<file path="config.mk">
export PLATFORM = asap7
export DESIGN_NAME = multimem_reader_flat
export DESIGN_NICKNAME = d
export VERILOG_FILES = /design/src/rtl/multimem_reader_if.sv /design/src/rtl/multimem_reader.sv /design/src/flat_wrapper.sv
export SDC_FILE = /design/constraint.sdc
export NUM_CORES = 1
export LEC_CHECK = 0
export ABC_AREA = 1
export BUFFER_PORTS_ARGS = -buffer_cell BUFx4_ASAP7_75t_R
export CAP_MARGIN = 10
export CORE_ASPECT_RATIO = 1.4
export CORE_MARGIN = 2
export CORE_UTILIZATION = 30
export CORNER = TC
export CTS_BUF_LIST = BUFx2_ASAP7_75t_R BUFx4_ASAP7_75t_R BUFx8_ASAP7_75t_R
export CTS_CLUSTER_SIZE = 16
export DETAILED_ROUTE_END_ITERATION = 7
export HOLD_SLACK_MARGIN = 12.0
export PLACE_DENSITY_LB_ADDON = 0.05
export SETUP_SLACK_MARGIN = 50.0
export SLEW_MARGIN = 20
export SYNTH_ARGS = -nofsm -noshare
export SYNTH_HDL_FRONTEND = slang
export SYNTH_SLANG_ARGS = --single-unit
</file>
<file path="constraint.sdc">
# times in ps, capacitances in fF
create_clock -name clk -period 320 [get_ports clk]
set_input_delay 64 -clock clk [delete_from_list [all_inputs] [get_ports clk]]
set_output_delay 64 -clock clk [all_outputs]
set_load 2 [all_outputs]
</file>
<file path="src/rtl/multimem_reader_if.sv">
// multimem_reader_if - port-B RAM bus plus pixel stream of the frame reader.
//   ram_b_address/ram_b_clk_enable/ram_b_reset : reader -> RAM port B
//   ram_b_data_out                             : RAM QB -> reader
//   pix_data/pix_valid/pix_last                : reader -> panel driver
//   pix_ready                                  : panel driver -> reader
// master = reader side, slave = RAM/consumer side.
interface multimem_reader_if #(
  parameter int ADDR_W = 11,
  parameter int DATA_W = 16
);
  logic [ADDR_W-1:0] ram_b_address;
  logic              ram_b_clk_enable;
  logic              ram_b_reset;
  logic [DATA_W-1:0] ram_b_data_out;
  logic [DATA_W-1:0] pix_data;
  logic              pix_valid;
  logic              pix_ready;
  logic              pix_last;

  modport master (
    output ram_b_address, ram_b_clk_enable, ram_b_reset,
    input  ram_b_data_out,
    output pix_data, pix_valid, pix_last,
    input  pix_ready
  );

  modport slave (
    input  ram_b_address, ram_b_clk_enable, ram_b_reset,
    output ram_b_data_out,
    input  pix_data, pix_valid, pix_last,
    output pix_ready
  );
endinterface

</file>
<file path="src/rtl/multimem_reader.sv">
// multimem_reader - sequential frame reader for port B of the multimem framebuffer.
// On start (IDLE only) walks ROWS*WORDS_PER_ROW words from a latched base address,
// hides the one-cycle RAM latency behind a credit-gated 4-entry FIFO and streams
// words out on a valid/ready interface.
// Ports:
//   clk, reset      : clock, asynchronous active-low reset
//   start, abort    : frame request / synchronous cancel (abort wins)
//   base_addr       : first word address, latched on accepted start
//   frame_done      : one-cycle pulse after the final word is accepted
//   busy            : frame in progress
//   bus (master)    : port-B RAM signals and pixel stream
// Build option: define MULTIMEM_READER_BYTESWAP_EN to swap bytes of each captured word.
module multimem_reader #(
  parameter int ADDR_W        = 11,
  parameter int DATA_W        = 16,
  parameter int ROWS          = 32,
  parameter int WORDS_PER_ROW = 64
) (
  input  logic              clk,
  input  logic              reset,
  input  logic              start,
  input  logic              abort,
  input  logic [ADDR_W-1:0] base_addr,
  output logic              frame_done,
  output logic              busy,
  multimem_reader_if.master bus
);
  localparam int N     = ROWS * WORDS_PER_ROW;
  localparam int IDX_W = $clog2(N + 1);

  localparam logic [1:0] IDLE  = 2'd0;
  localparam logic [1:0] RUN   = 2'd1;
  localparam logic [1:0] DRAIN = 2'd2;

  logic [1:0]        state;
  logic [IDX_W-1:0]  idx;
  logic [ADDR_W-1:0] base_q;
  logic [ADDR_W-1:0] addr_q;
  // [0]: read issued, RAM samples next edge; [1]: QB valid, captured next edge
  logic [1:0]        vld_pipe;
  logic [1:0]        last_pipe;

  logic [DATA_W-1:0] fifo_data [4];
  logic [3:0]        fifo_last;
  logic [1:0]        wr_ptr, rd_ptr;
  logic [2:0]        fifo_count;

  logic              start_ok, run_issue, issue, credit_ok, push, pop, drain_done;
  logic              issue_last;
  logic [IDX_W-1:0]  issue_idx, next_idx;
  logic [ADDR_W-1:0] issue_addr;
  logic [2:0]        inflight;
  logic [DATA_W-1:0] cap_data;

  always_comb begin
    inflight   = {2'b00, vld_pipe[0]} + {2'b00, vld_pipe[1]};
    // every issued read already owns a FIFO slot, so pushes can never overflow
    credit_ok  = (fifo_count + inflight) < 3'd4;
    start_ok   = (state == IDLE) && start && !abort;
    run_issue  = (state == RUN) && credit_ok && !abort;
    issue      = start_ok || run_issue;
    issue_idx  = start_ok ? '0 : idx;
    next_idx   = issue_idx + IDX_W'(1);
    // modulo 2^ADDR_W wrap falls out of the truncating add
    issue_addr = (start_ok ? base_addr : base_q) + ADDR_W'(issue_idx);
    issue_last = (int'(issue_idx) % WORDS_PER_ROW) == (WORDS_PER_ROW - 1);
    push       = vld_pipe[1];
    pop        = bus.pix_valid && bus.pix_ready;
    // done on the edge that takes the final word (empty-FIFO case as a fallback)
    drain_done = (state == DRAIN) && (vld_pipe == 2'b00) &&
                 ((fifo_count == 3'd0) || ((fifo_count == 3'd1) && pop));
  end

`ifdef MULTIMEM_READER_BYTESWAP_EN
  assign cap_data = {bus.ram_b_data_out[7:0], bus.ram_b_data_out[DATA_W-1:8]};
`else
  assign cap_data = bus.ram_b_data_out;
`endif

  always_ff @(posedge clk or negedge reset) begin
    if (!reset) begin
      state      <= IDLE;
      idx        <= '0;
      base_q     <= '0;
      addr_q     <= '0;
      vld_pipe   <= '0;
      last_pipe  <= '0;
      frame_done <= 1'b0;
    end else if (abort) begin
      state      <= IDLE;
      vld_pipe   <= '0;
      last_pipe  <= '0;
      frame_done <= 1'b0;
    end else begin
      vld_pipe   <= {vld_pipe[0], issue};
      last_pipe  <= {last_pipe[0], issue && issue_last};
      frame_done <= drain_done;
      if (start_ok) base_q <= base_addr;
      if (issue) begin
        addr_q <= issue_addr;
        idx    <= next_idx;
        state  <= (next_idx == IDX_W'(N)) ? DRAIN : RUN;
      end else if (drain_done) begin
        state  <= IDLE;
      end
    end
  end

  always_ff @(posedge clk or negedge reset) begin
    if (!reset) begin
      for (int i = 0; i < 4; i++) fifo_data[i] <= '0;
      fifo_last  <= '0;
      wr_ptr     <= '0;
      rd_ptr     <= '0;
      fifo_count <= '0;
    end else if (abort) begin
      wr_ptr     <= '0;
      rd_ptr     <= '0;
      fifo_count <= '0;
    end else begin
      if (push) begin
        fifo_data[wr_ptr] <= cap_data;
        fifo_last[wr_ptr] <= last_pipe[1];
        wr_ptr            <= wr_ptr + 2'd1;
      end
      if (pop) rd_ptr <= rd_ptr + 2'd1;
      fifo_count <= fifo_count + 3'(push) - 3'(pop);
    end
  end

  assign busy                 = (state != IDLE);
  assign bus.ram_b_address    = addr_q;
  assign bus.ram_b_clk_enable = vld_pipe[0];
  assign bus.ram_b_reset      = 1'b0;
  assign bus.pix_valid        = (fifo_count != 3'd0);
  assign bus.pix_data         = fifo_data[rd_ptr];
  assign bus.pix_last         = bus.pix_valid && fifo_last[rd_ptr];
endmodule

</file>
<file path="src/flat_wrapper.sv">
// flat-port wrapper written by rule: the top's interface ports become plain ports
module multimem_reader_flat 
#(
  parameter int ADDR_W        = 11,
  parameter int DATA_W        = 16,
  parameter int ROWS          = 32,
  parameter int WORDS_PER_ROW = 64
)
  (clk, reset, start, abort, base_addr, frame_done, busy, bus_ram_b_address, bus_ram_b_clk_enable, bus_ram_b_reset, bus_ram_b_data_out, bus_pix_data, bus_pix_valid, bus_pix_last, bus_pix_ready);
  multimem_reader_if #(.ADDR_W(ADDR_W), .DATA_W(DATA_W)) bus_i ();
  input  logic clk;
  input  logic reset;
  input  logic start;
  input  logic abort;
  input  logic [ADDR_W-1:0] base_addr;
  output logic frame_done;
  output logic busy;
  output wire logic [$bits(bus_i.ram_b_address)-1:0] bus_ram_b_address;
  output wire logic [$bits(bus_i.ram_b_clk_enable)-1:0] bus_ram_b_clk_enable;
  output wire logic [$bits(bus_i.ram_b_reset)-1:0] bus_ram_b_reset;
  input wire logic [$bits(bus_i.ram_b_data_out)-1:0] bus_ram_b_data_out;
  output wire logic [$bits(bus_i.pix_data)-1:0] bus_pix_data;
  output wire logic [$bits(bus_i.pix_valid)-1:0] bus_pix_valid;
  output wire logic [$bits(bus_i.pix_last)-1:0] bus_pix_last;
  input wire logic [$bits(bus_i.pix_ready)-1:0] bus_pix_ready;
  assign bus_ram_b_address = bus_i.ram_b_address;
  assign bus_ram_b_clk_enable = bus_i.ram_b_clk_enable;
  assign bus_ram_b_reset = bus_i.ram_b_reset;
  assign bus_i.ram_b_data_out = bus_ram_b_data_out;
  assign bus_pix_data = bus_i.pix_data;
  assign bus_pix_valid = bus_i.pix_valid;
  assign bus_pix_last = bus_i.pix_last;
  assign bus_i.pix_ready = bus_pix_ready;
  multimem_reader #(.ADDR_W(ADDR_W), .DATA_W(DATA_W), .ROWS(ROWS), .WORDS_PER_ROW(WORDS_PER_ROW)) u_core (.clk(clk), .reset(reset), .start(start), .abort(abort), .base_addr(base_addr), .frame_done(frame_done), .busy(busy), .bus(bus_i));
endmodule
</file>
==> results of run 1 <==
[routing by layer]
| metal | GRT usage (%) | vias up | wire length [um] |
|---|---|---|---|
| M7 | 0 | - | 0 |
| M6 | 0 | 0 | 0 |
| M5 | 1.86 | 0 | 55 |
| M4 | 2.07 | 44 | 156 |
| M3 | 13.8 | 258 | 1310 |
| M2 | 12.3 | 3913 | 868 |
| M1 | - | 2600 | - |
[worst paths after layout]
kind / to / cells after the start / slack, ps
max in group asynchronous: u_core.idx[6] / 3 / 195
min in group clk: u_core.fifo_data[10] / 2 / 18
worst min register to register: u_core.last_pipe[1] / 1 / 54
worst max-delay path: bus_pix_data[5] / 6 / -23
worst min-delay path: u_core.fifo_data[56] / 2 / 17
worst max register to register: u_core.bus.ram_b_address[8] / 10 / -20
[area by class of cell]
type	instances	area, um^2	area share [%]
Multi-Input combinational cell	446	45.3	35.4
Sequential cell	116	44.0	34.4
Tap cell	152	4.43	3.47
Inverter	50	2.52	1.97
Clock buffer	24	3.92	3.07
Timing Repair Buffer	209	22.5	17.6
Tie cell	117	5.12	4.01
[cell usage in the layout (no fill, tap or decap), types with 15 or more instances in the layout]
master,count
AO21x1,159
DFFASRHQNx1,116
TIEHIx1,116
NOR2x1,100
BUFx3,86
BUFx4,45
INVx1,41
NAND2x1,39
BUFx6f,29
BUFx2,23
BUFx8,22
OAI21x1,20
BUFx4f,18
NAND2x2,17
NOR2x2,15
[through the flow]
stage,util [%],total power (uW),cell area [um^2],hold slack (ps)
after floorplan,-,1410,98.4,42.8
after global placement,37.8,1730,114,58.0
after detailed placement,37.8,1740,114,58.2
after CTS,40.9,2250,124,12.3
after global routing,42.2,2370,128,12.0
final,42.2,2280,128,16.7
[logic make-up (layout without fill, tap and decap cells)]
| family | Yosys count | in the layout | share of synthesized area (%) |
|---|---|---|---|
| buffers and inverters | 86 | 283 | 5.60 |
| DFF | 116 | 116 | 47.6 |
| adders and majority gates | 3 | 3 | 0.505 |
| other | 2 | 117 | 0.0946 |
| and+or+nand+nor | 218 | 219 | 21.9 |
| AOI/OAI and AO/OA | 202 | 202 | 20.4 |
| xor gates and xnor gates | 22 | 22 | 3.90 |
[power by group through the flow]
stage / combinational (uW) / sequential (uW) / clock (uW)
after floorplan: 732 / 675 / 0
after global placement: 1050 / 687 / 0
after detailed placement: 1050 / 688 / 0
after CTS: 1180 / 678 / 393
after global routing: 1280 / 687 / 408
final: 1220 / 679 / 384
[worst max-delay path, delay by kind of cell, from the launching register on]
| family | cells | cell delay [ps] |
|---|---|---|
| buf+inv | 3 | 72 |
| flops | 1 | 60 |
| compound gates | 2 | 47 |
| simple gates | 1 | 17 |
[state kept, by name, indices dropped and copies added (netlist names), 3 cells and up]
| name | flops |
|---|---|
| u_core.fifo_count | 3 |
| u_core.idx | 12 |
| u_core.fifo_last | 4 |
| u_core.base_q | 11 |
| u_core.bus.ram_b_address | 11 |
| u_core.fifo_data | 64 |
[repair_timing]
| action | in CTS | in global routing |
|---|---|---|
| hold buffers | 6 | 15 |
| pin swaps | 36 | 36 |
| endpoints found under the setup margin | 48 | 102 |
| cloned | 7 | 2 |
| setup buffers | 23 | 9 |
| resized for setup | 68 | 44 |
| hold endpoints to repair | 37 | 38 |
==> impl_metrics.toml, run 1 <==
[outcome]
outcome = "complete, but fails checks"
violations = "setup timing"

[logic_synthesis]
synth.avg_cell_area_um2 = 0.142
ys_ff_latch = 116
synthArstFlopShare_pct = 100
yosysTopAreaCell = "DFFASRHQNx1"
synth.distinct_cells = 35
synth_common_cells = "160 x AO21x1, 116 x DFFASRHQNx1, 111 x NOR2x1"
ys_seq_area_share_pct = 47.6
synthTopCellsByArea = "DFFASRHQNx1 48%, AO21x1 15%, NOR2x1 11%"
synth_most_common_cell = "AO21x1"
netlist.area_leader.share_pct = 47.6
syn_area_um2 = 92.5
synthCells = 649
synthFlopType = "DFFASRHQNx1"
ys_warn_count = 1

[cts]
cts_sinks = 116
cts_tree = "done"
clockRootBuffer = "BUFx4"
cts_buffers = 17
clkTransAtPathRegs_ps = 14
cts.path.max_buffers = 2
cts.htree.levels = 4
clk_latency_ps = 79

[worst_setup_path]
cpPeakStageDelay_ps = 60
cp.required_ps = 256
crit_start = "u_core.rd_ptr[0]"
crit_slowest_cell = "DFFASRHQNx1"
worstReg2RegStart = "u_core.state[0]"
startpoint_type = "flip-flop"
critPathMostFrequentCell = "AO21x1"
crit_type = "flip-flop to output pin"
arrival_ps = 279
crit_chain = "BUFx3, BUFx12f, AO21x1, AO21x1, NAND2x1, BUFx4f"
endpoint_kind = "output pin"
path_max_fanout = 9

[route]
wl_per_cell_um = 2.15
totalWireLength_mm = 2.39
drt-initial-drc-count = 84
drt.antenna.violating_nets = 0
dr.pass1.iters = 4
drc = 0
via_per_inst = 6.12
dr_total_vias = 6815

[timing]
slew_headroom_pct = 53.9
setup_ws_ps = -22.8
skew_ps = 3.94
totalNegativeSetupSlack_ps = -511
setup_viol = 31
final_hold_viol_count = 0
min_period_ps = 343
fin_crit_sh_pct = 107
fmax_mhz = 2920
drv_slew = 0
rsz0062_at_grt = "true"
worstMarginPinSlew_ps = 147

[placed_design]
gp_congestion = 0.571
dp.final_hpwl_mm = 1.58
dp_cells = 1028
dp_slack_ps = -46.6
io_buffers = 63

[power_and_ir_drop]
leakagePower_uw = 0.106
p_sw_uw = 796
power.share.combinational_pct = 53.4
power.density_nw_per_um2 = 17800
ir_worst_vdd_uv = 4830
swShare_pct = 34.9
cell_internal_pwr_uw = 1480
clkPwrFrac_pct = 16.8
p_seq_share_pct = 29.8

[job]
max_cap_violations = 0

[global_routing]
globalRouteOverflowTotal = 0
grt_max_degree = 44
grt_pass1_wl_mm = 3.62
gr-usage-all-layers_pct = 6.21
grt_pass1_vias = 6405

[finish]
nFillCells = 1552
areaGrowthSynthToFinish_pct = 38.2
drive_gt1_share_pct = 33.1
finalNetCount = 990
stdcell_count = 1114
diodes = 0

[floorplanning]
fp.dieArea_um2 = 467
io_pins = 65
fp-row-count = 76
dieWidth_um = 18.8
fp.coreArea_um2 = 303
die_h_um = 24.8
start_util_pct = 30.6

[worst_hold_path]
hold_class = "primary input to async pin"
No activity file was read; power rests on OpenSTA's default activity.
==> run 2: changes to the inputs <==
--- a/config.mk
+++ b/config.mk
@@ -15,6 +15,7 @@
 export CTS_BUF_LIST = BUFx2_ASAP7_75t_R BUFx4_ASAP7_75t_R BUFx8_ASAP7_75t_R
 export CTS_CLUSTER_SIZE = 16
 export DETAILED_ROUTE_END_ITERATION = 7
+export GPL_TIMING_DRIVEN = 0
 export HOLD_SLACK_MARGIN = 12.0
 export PLACE_DENSITY_LB_ADDON = 0.05
 export SETUP_SLACK_MARGIN = 50.0
==> constraint.sdc (replaced) <==
# times in ps, capacitances in fF
create_clock -name clk -period 410 [get_ports clk]
set_input_delay 82 -clock clk [delete_from_list [all_inputs] [get_ports clk]]
set_output_delay 82 -clock clk [all_outputs]
set_load 2 [all_outputs]
==> run 2 against run 1 <==
The flow now finishes without violations. Combinational power shrank 34%. Via count shrank 5.3%. Flip-flop and latch count unchanged. Clock power decreased by 23%. Count of clock-buffer cells in the layout grew 1. Critical path type unchanged. Design area is 7.1% lower. Setup slack improved by 68 ps. Global-route usage fell by 0.15 points. Sequential power fell by 22%.
==> impl_metrics.toml, run 2 (synthesis gave the netlist of run 1 again) <==
[power_and_ir_drop]
power.density_nw_per_um2 = 13800
ir_worst_vdd_uv = 2600
power.share.combinational_pct = 49.6
p_sw_uw = 592
swShare_pct = 36.2
cell_internal_pwr_uw = 1040
leakagePower_uw = 0.0901
p_seq_share_pct = 32.3
clkPwrFrac_pct = 18.2
power_uw = 1640

[floorplanning]
fp.dieArea_um2 = 467
fp.coreArea_um2 = 303
start_util_pct = 30.6
die_h_um = 24.8
io_pins = 65
fp-row-count = 76
dieWidth_um = 18.8

[outcome]
outcome = "finished, final reports clean"

[worst_setup_path]
crit_type = "flip-flop to output pin"
r2r-end = "u_core.bus.ram_b_address[9]"
worstReg2RegStart = "u_core.state[1]"
crit_family = "buffers and inverters"
arrival_ps = 283
crit_slowest_cell = "DFFASRHQNx1"
reg2regPathDepth = 13
endpoint_kind = "output pin"
cp.required_ps = 328
cpPeakStageDelay_ps = 68
crit_chain = "BUFx6f, BUFx12f, AO21x1, AO21x1, NAND2x1, BUFx4"
path_max_fanout = 5
critPathMostFrequentCell = "AO21x1"
cp_num_buf_inv = 3
rrSetupSlack_ps = 60
crit_start = "u_core.rd_ptr[1]"
startpoint_type = "flip-flop"

[cts]
cts_buffers = 17
cts_tree = "done"
cts.path.max_buffers = 2
clk_latency_ps = 79
cts.htree.levels = 4
clkTransAtPathRegs_ps = 15
cts_sinks = 116
clockRootBuffer = "BUFx4"

[timing]
drv_slew = 0
fin_crit_sh_pct = 89.1
setup_ws_ps = 44.9
final_hold_viol_count = 0
min_period_ps = 365
worstMarginPinSlew_ps = 91.7
skew_ps = 4.17
setup_viol = 0
rsz0062_at_grt = "true"
slew_headroom_pct = 71.3
totalNegativeSetupSlack_ps = 0
fmax_mhz = 2740

[finish]
diodes = 0
multi_input_comb_area_um2 = 43.9
nFillCells = 1567
drive_gt1_share_pct = 25.1
regMostFlops = "u_core.fifo_data"
layout_commonest_cell = "AO21x1"
largest_register_ffs = 64
fin_util_pct = 39.2
stdcell_count = 1043
most-common-layout-cells = "159 x AO21x1, 116 x DFFASRHQNx1, 116 x TIEHIx1"
register_area_um2 = 44.0
reg_top3 = "u_core.fifo_data (64), u_core.idx (12)"
areaGrowthSynthToFinish_pct = 28.4
finalNetCount = 912

[route]
dr_total_vias = 6452
drc = 0
wl_m4_um = 156
wl_per_cell_um = 2.24
drt.antenna.violating_nets = 0
totalWireLength_mm = 2.34
dr.pass1.iters = 4
m2Wirelength_um = 835
top_layer_used = "M5"
via_per_inst = 6.19
dr_wl_m3_mm = 1.28
drt-initial-drc-count = 76

[placed_design]
dp_cells = 981
gp_congestion = 0.536
io_buffers = 62
dp.final_hpwl_mm = 1.68
dp_slack_ps = 5.29

[job]
max_cap_violations = 0

[global_routing]
globalRouteOverflowTotal = 0
grt_pass1_wl_mm = 3.50
grt_max_degree = 40
grt_pass1_vias = 6251
gr-usage-all-layers_pct = 6.06

[worst_hold_path]
hold_class = "primary input to async pin"
run 2: cell count changes in the layout (fill, tap and decap cells not counted), sizes merged:
cell / delta
INV: +6
BUF: -76
NOR2: -1
run 2: stage by stage:
| step | hold WS [ps] | instance area, um^2 |
|---|---|---|
| 2_1_floorplan | 52.5 | 98.0 |
| 3_3_place_gp | 55.7 | 109 |
| 3_5_place_dp | 56.2 | 110 |
| 4_1_cts | 25.8 | 117 |
| 5_1_grt | 23.5 | 119 |
| 6_report | 27.4 | 119 |
run 2: layout make-up:
type                       count  area share [%]
sequential                   116            37.0
clock inverter                 6           0.295
multi-input combinational    445            37.0
buffer                        36            3.38
timing repair buffer          96            9.08
tap                          152            3.73
clock buffer                  25            3.11
tie                          117            4.31
inverter                      50            2.04
run 2: power by group through the flow:
stage | clock network (uW) | logic [uW] | registers (uW)
2_1_floorplan | 0 | 565 | 526
3_3_place_gp | 0 | 744 | 534
3_5_place_dp | 0 | 751 | 535
4_1_cts | 303 | 797 | 528
5_1_grt | 315 | 853 | 534
6_report | 297 | 810 | 528
run 2: layer usage:
layer | global-route usage [%] | vias up
M1 | - | 2447
M3 | 13.8 | 293
M4 | 1.95 | 43
M7 | 0 | -
M2 | 11.4 | 3669
M5 | 1.96 | 0
M6 | 0 | 0
run 2: repair_timing:
action,in CTS,in global routing
setup endpoints to repair,28,28
hold buffers,2,0
setup buffers,15,11
hold endpoints to repair,4,0
pin swaps,6,12
resized for setup,43,16
gates cloned,1,2
run 2: worst max path at each step:
stage                                              to  slack (ps)  cells past startpoint
after global placement    u_core.bus.ram_b_address[8]           6                     13
after floorplan           u_core.bus.ram_b_address[8]          46                     13
after CTS                            bus_pix_data[14]          36                      6
after detailed placement  u_core.bus.ram_b_address[9]           5                     13
final                                bus_pix_data[12]          45                      6
after global routing                 bus_pix_data[14]          30                      7
==> run 3: changes to the inputs <==
--- a/config.mk
+++ b/config.mk
@@ -5,7 +5,6 @@
 export SDC_FILE = /design/constraint.sdc
 export NUM_CORES = 1
 export LEC_CHECK = 0
-export ABC_AREA = 1
 export BUFFER_PORTS_ARGS = -buffer_cell BUFx4_ASAP7_75t_R
 export CAP_MARGIN = 10
 export CORE_ASPECT_RATIO = 1.4
==> run 3 against run 2 <==
Wire length rose by 3.3%. Highest routed layer unchanged. Worst hold slack got worse by 11 ps. Sequential power is 6.2% higher. First-iteration DRC count is 45% higher. Synthesized cell count up 3.2%. Critical endpoint is now bus_pix_data[2]. Critical path depth did not move. Largest power group unchanged. Clock power grew 8.1%.
==> impl_metrics.toml, run 3 <==
[global_routing]
globalRouteOverflowTotal = 0
grt_max_degree = 46
gr-usage-all-layers_pct = 6.20
grt_pass1_wl_mm = 3.62
grt_pass1_vias = 6240

[finish]
finalNetCount = 918
most-common-layout-cells = "116 x DFFASRHQNx1, 116 x TIEHIx1, 102 x AO21x1"
diodes = 0
regMostFlops = "u_core.fifo_data"
stdcell_count = 1050
reg_top3 = "u_core.fifo_data (64), u_core.idx (12)"
drive_gt1_share_pct = 33.1
fin_util_pct = 38.8
areaGrowthSynthToFinish_pct = 26.2
largest_register_ffs = 64

[timing]
fmax_mhz = 2730
setup_ws_ps = 43.7
slew_headroom_pct = 61.5
setup_viol = 0
min_period_ps = 366
final_hold_viol_count = 0
worstMarginPinSlew_ps = 123
drv_slew = 0
fin_crit_sh_pct = 89.3
skew_ps = 4.55
totalNegativeSetupSlack_ps = 0
rsz0062_at_grt = "true"

[placed_design]
dp_slack_ps = 27.2
dp_cells = 1001
gp_congestion = 0.545
io_buffers = 62
dp.final_hpwl_mm = 1.75

[route]
dr_wl_m3_mm = 1.36
dr_total_vias = 6643
drc = 0
dr.pass1.iters = 3
via_per_inst = 6.33
drt.antenna.violating_nets = 0
wl_m4_um = 143
totalWireLength_mm = 2.41
wl_per_cell_um = 2.30
m2Wirelength_um = 843
drt-initial-drc-count = 110

[worst_setup_path]
path_max_fanout = 8
endpoint_kind = "output pin"
worstReg2RegStart = "u_core.state[0]"
crit_type = "flip-flop to output pin"
crit_start = "u_core.rd_ptr[1]"
cp.required_ps = 328
arrival_ps = 284
startpoint_type = "flip-flop"

[cts]
cts_sinks = 116
cts_tree = "done"
cts.path.max_buffers = 2
clockRootBuffer = "BUFx4"
cts.htree.levels = 4
clk_latency_ps = 80
cts_buffers = 17
clkTransAtPathRegs_ps = 16

[job]
max_cap_violations = 0

[floorplanning]
io_pins = 65
dieWidth_um = 18.9
die_h_um = 24.9
fp.coreArea_um2 = 305
start_util_pct = 30.8
fp.dieArea_um2 = 472
fp-row-count = 76

[power_and_ir_drop]
power_uw = 1730
swShare_pct = 34.4
power.density_nw_per_um2 = 14600
ir_worst_vdd_uv = 3610
power.share.combinational_pct = 48.9
p_seq_share_pct = 32.5
cell_internal_pwr_uw = 1130
leakagePower_uw = 0.0909
clkPwrFrac_pct = 18.6
p_sw_uw = 593

[logic_synthesis]
syn_area_um2 = 93.8
yosysTopAreaCell = "DFFASRHQNx1"
netlist.area_leader.share_pct = 46.9
synth.avg_cell_area_um2 = 0.140
synth_common_cells = "116 x DFFASRHQNx1, 102 x AO21x1, 81 x NOR2x1"
synthTopCellsByArea = "DFFASRHQNx1 47%, AO21x1 9.5%, NOR2x1 7.6%"
ys_ff_latch = 116
synthCells = 670
synth.distinct_cells = 35
synth_most_common_cell = "DFFASRHQNx1"
synthFlopType = "DFFASRHQNx1"
ys_seq_area_share_pct = 46.9
synthArstFlopShare_pct = 100
ys_warn_count = 1

[worst_hold_path]
hold_class = "primary input to async pin"

[outcome]
outcome = "finished, final reports clean"
[run 3: power groups by stage]
stage               Clock [uW]  Sequential [uW]  Combinational [uW]
floorplan                    0              558                 603
global placement             0              567                 794
detailed placement           0              569                 799
CTS                        329              563                 841
global route               342              569                 888
finish                     321              561                 843
[run 3: layer usage]
metal	up-vias	part of all wire, %	global-route usage, %
M1	2505	-	-
M2	3823	35	11.7
M3	265	56	14.5
M4	50	5.9	1.80
M5	0	2.8	1.85
M6	0	0	0
M7	-	0	0
[run 3: cell families (layout without fill, tap and decap cells)]
kind of cell / Yosys count / in the layout / share of synthesized area, %
flops: 116 / 116 / 46.9
fa+ha+maj: 8 / 8 / 1.20
xor+xnor: 26 / 26 / 4.45
buf+inv: 120 / 233 / 7.20
simple gates: 216 / 216 / 20.8
compound gates: 182 / 182 / 19.4
other cells: 2 / 117 / 0.0933
[run 3: cell type report]
cell class              instances  area [um^2]
inverters                      75         3.35
clock inverters                 9        0.612
repair buffers                 81         9.24
flip-flops and latches        116         44.0
plain buffers                  45         4.64
clock buffers                  23         3.85
multi-input cells             432         43.1
well taps                     152         4.43
fillers                      1518          186
tie cells                     117         5.12
[run 3: final timing paths]
| path | to | slack [ps] | cells past startpoint |
|---|---|---|---|
| worst max-delay path | bus_pix_data[2] | 44 | 6 |
| worst min-delay path | u_core.fifo_data[59] | 17 | 1 |
| worst max register to register | u_core.idx[8] | 53 | 8 |
| worst min register to register | u_core.last_pipe[1] | 53 | 1 |
| max in group asynchronous | u_core.fifo_data[51] | 285 | 2 |
| min in group clk | u_core.base_q[1] | 33 | 3 |
[run 3: worst max-delay path: stages, from the launching register on]
cell and delay, ps:
DFFASRHQNx1 58, BUFx6f 29, BUFx12f 23, NAND2x1 8, OA211x2 36, AO21x1 26, BUFx4f 21
[run 3: per-stage QoR]
| stage | instance area, um^2 | hold slack, ps |
|---|---|---|
| final | 118 | 16.7 |
| after global routing | 118 | 12.1 |
| after CTS | 117 | 13.9 |
| after detailed placement | 110 | 54.1 |
| after global placement | 110 | 53.9 |
| after floorplan | 98.9 | 52.6 |
[run 3: repair_timing]
action / in CTS / in global routing
pin swaps: 10 / 11
endpoints found under the hold margin: 0 / 1
hold buffers: 0 / 1
resized for setup: 64 / 3
setup buffers: 5 / 8
endpoints found under the setup margin: 27 / 24
gates cloned: 3 / 0
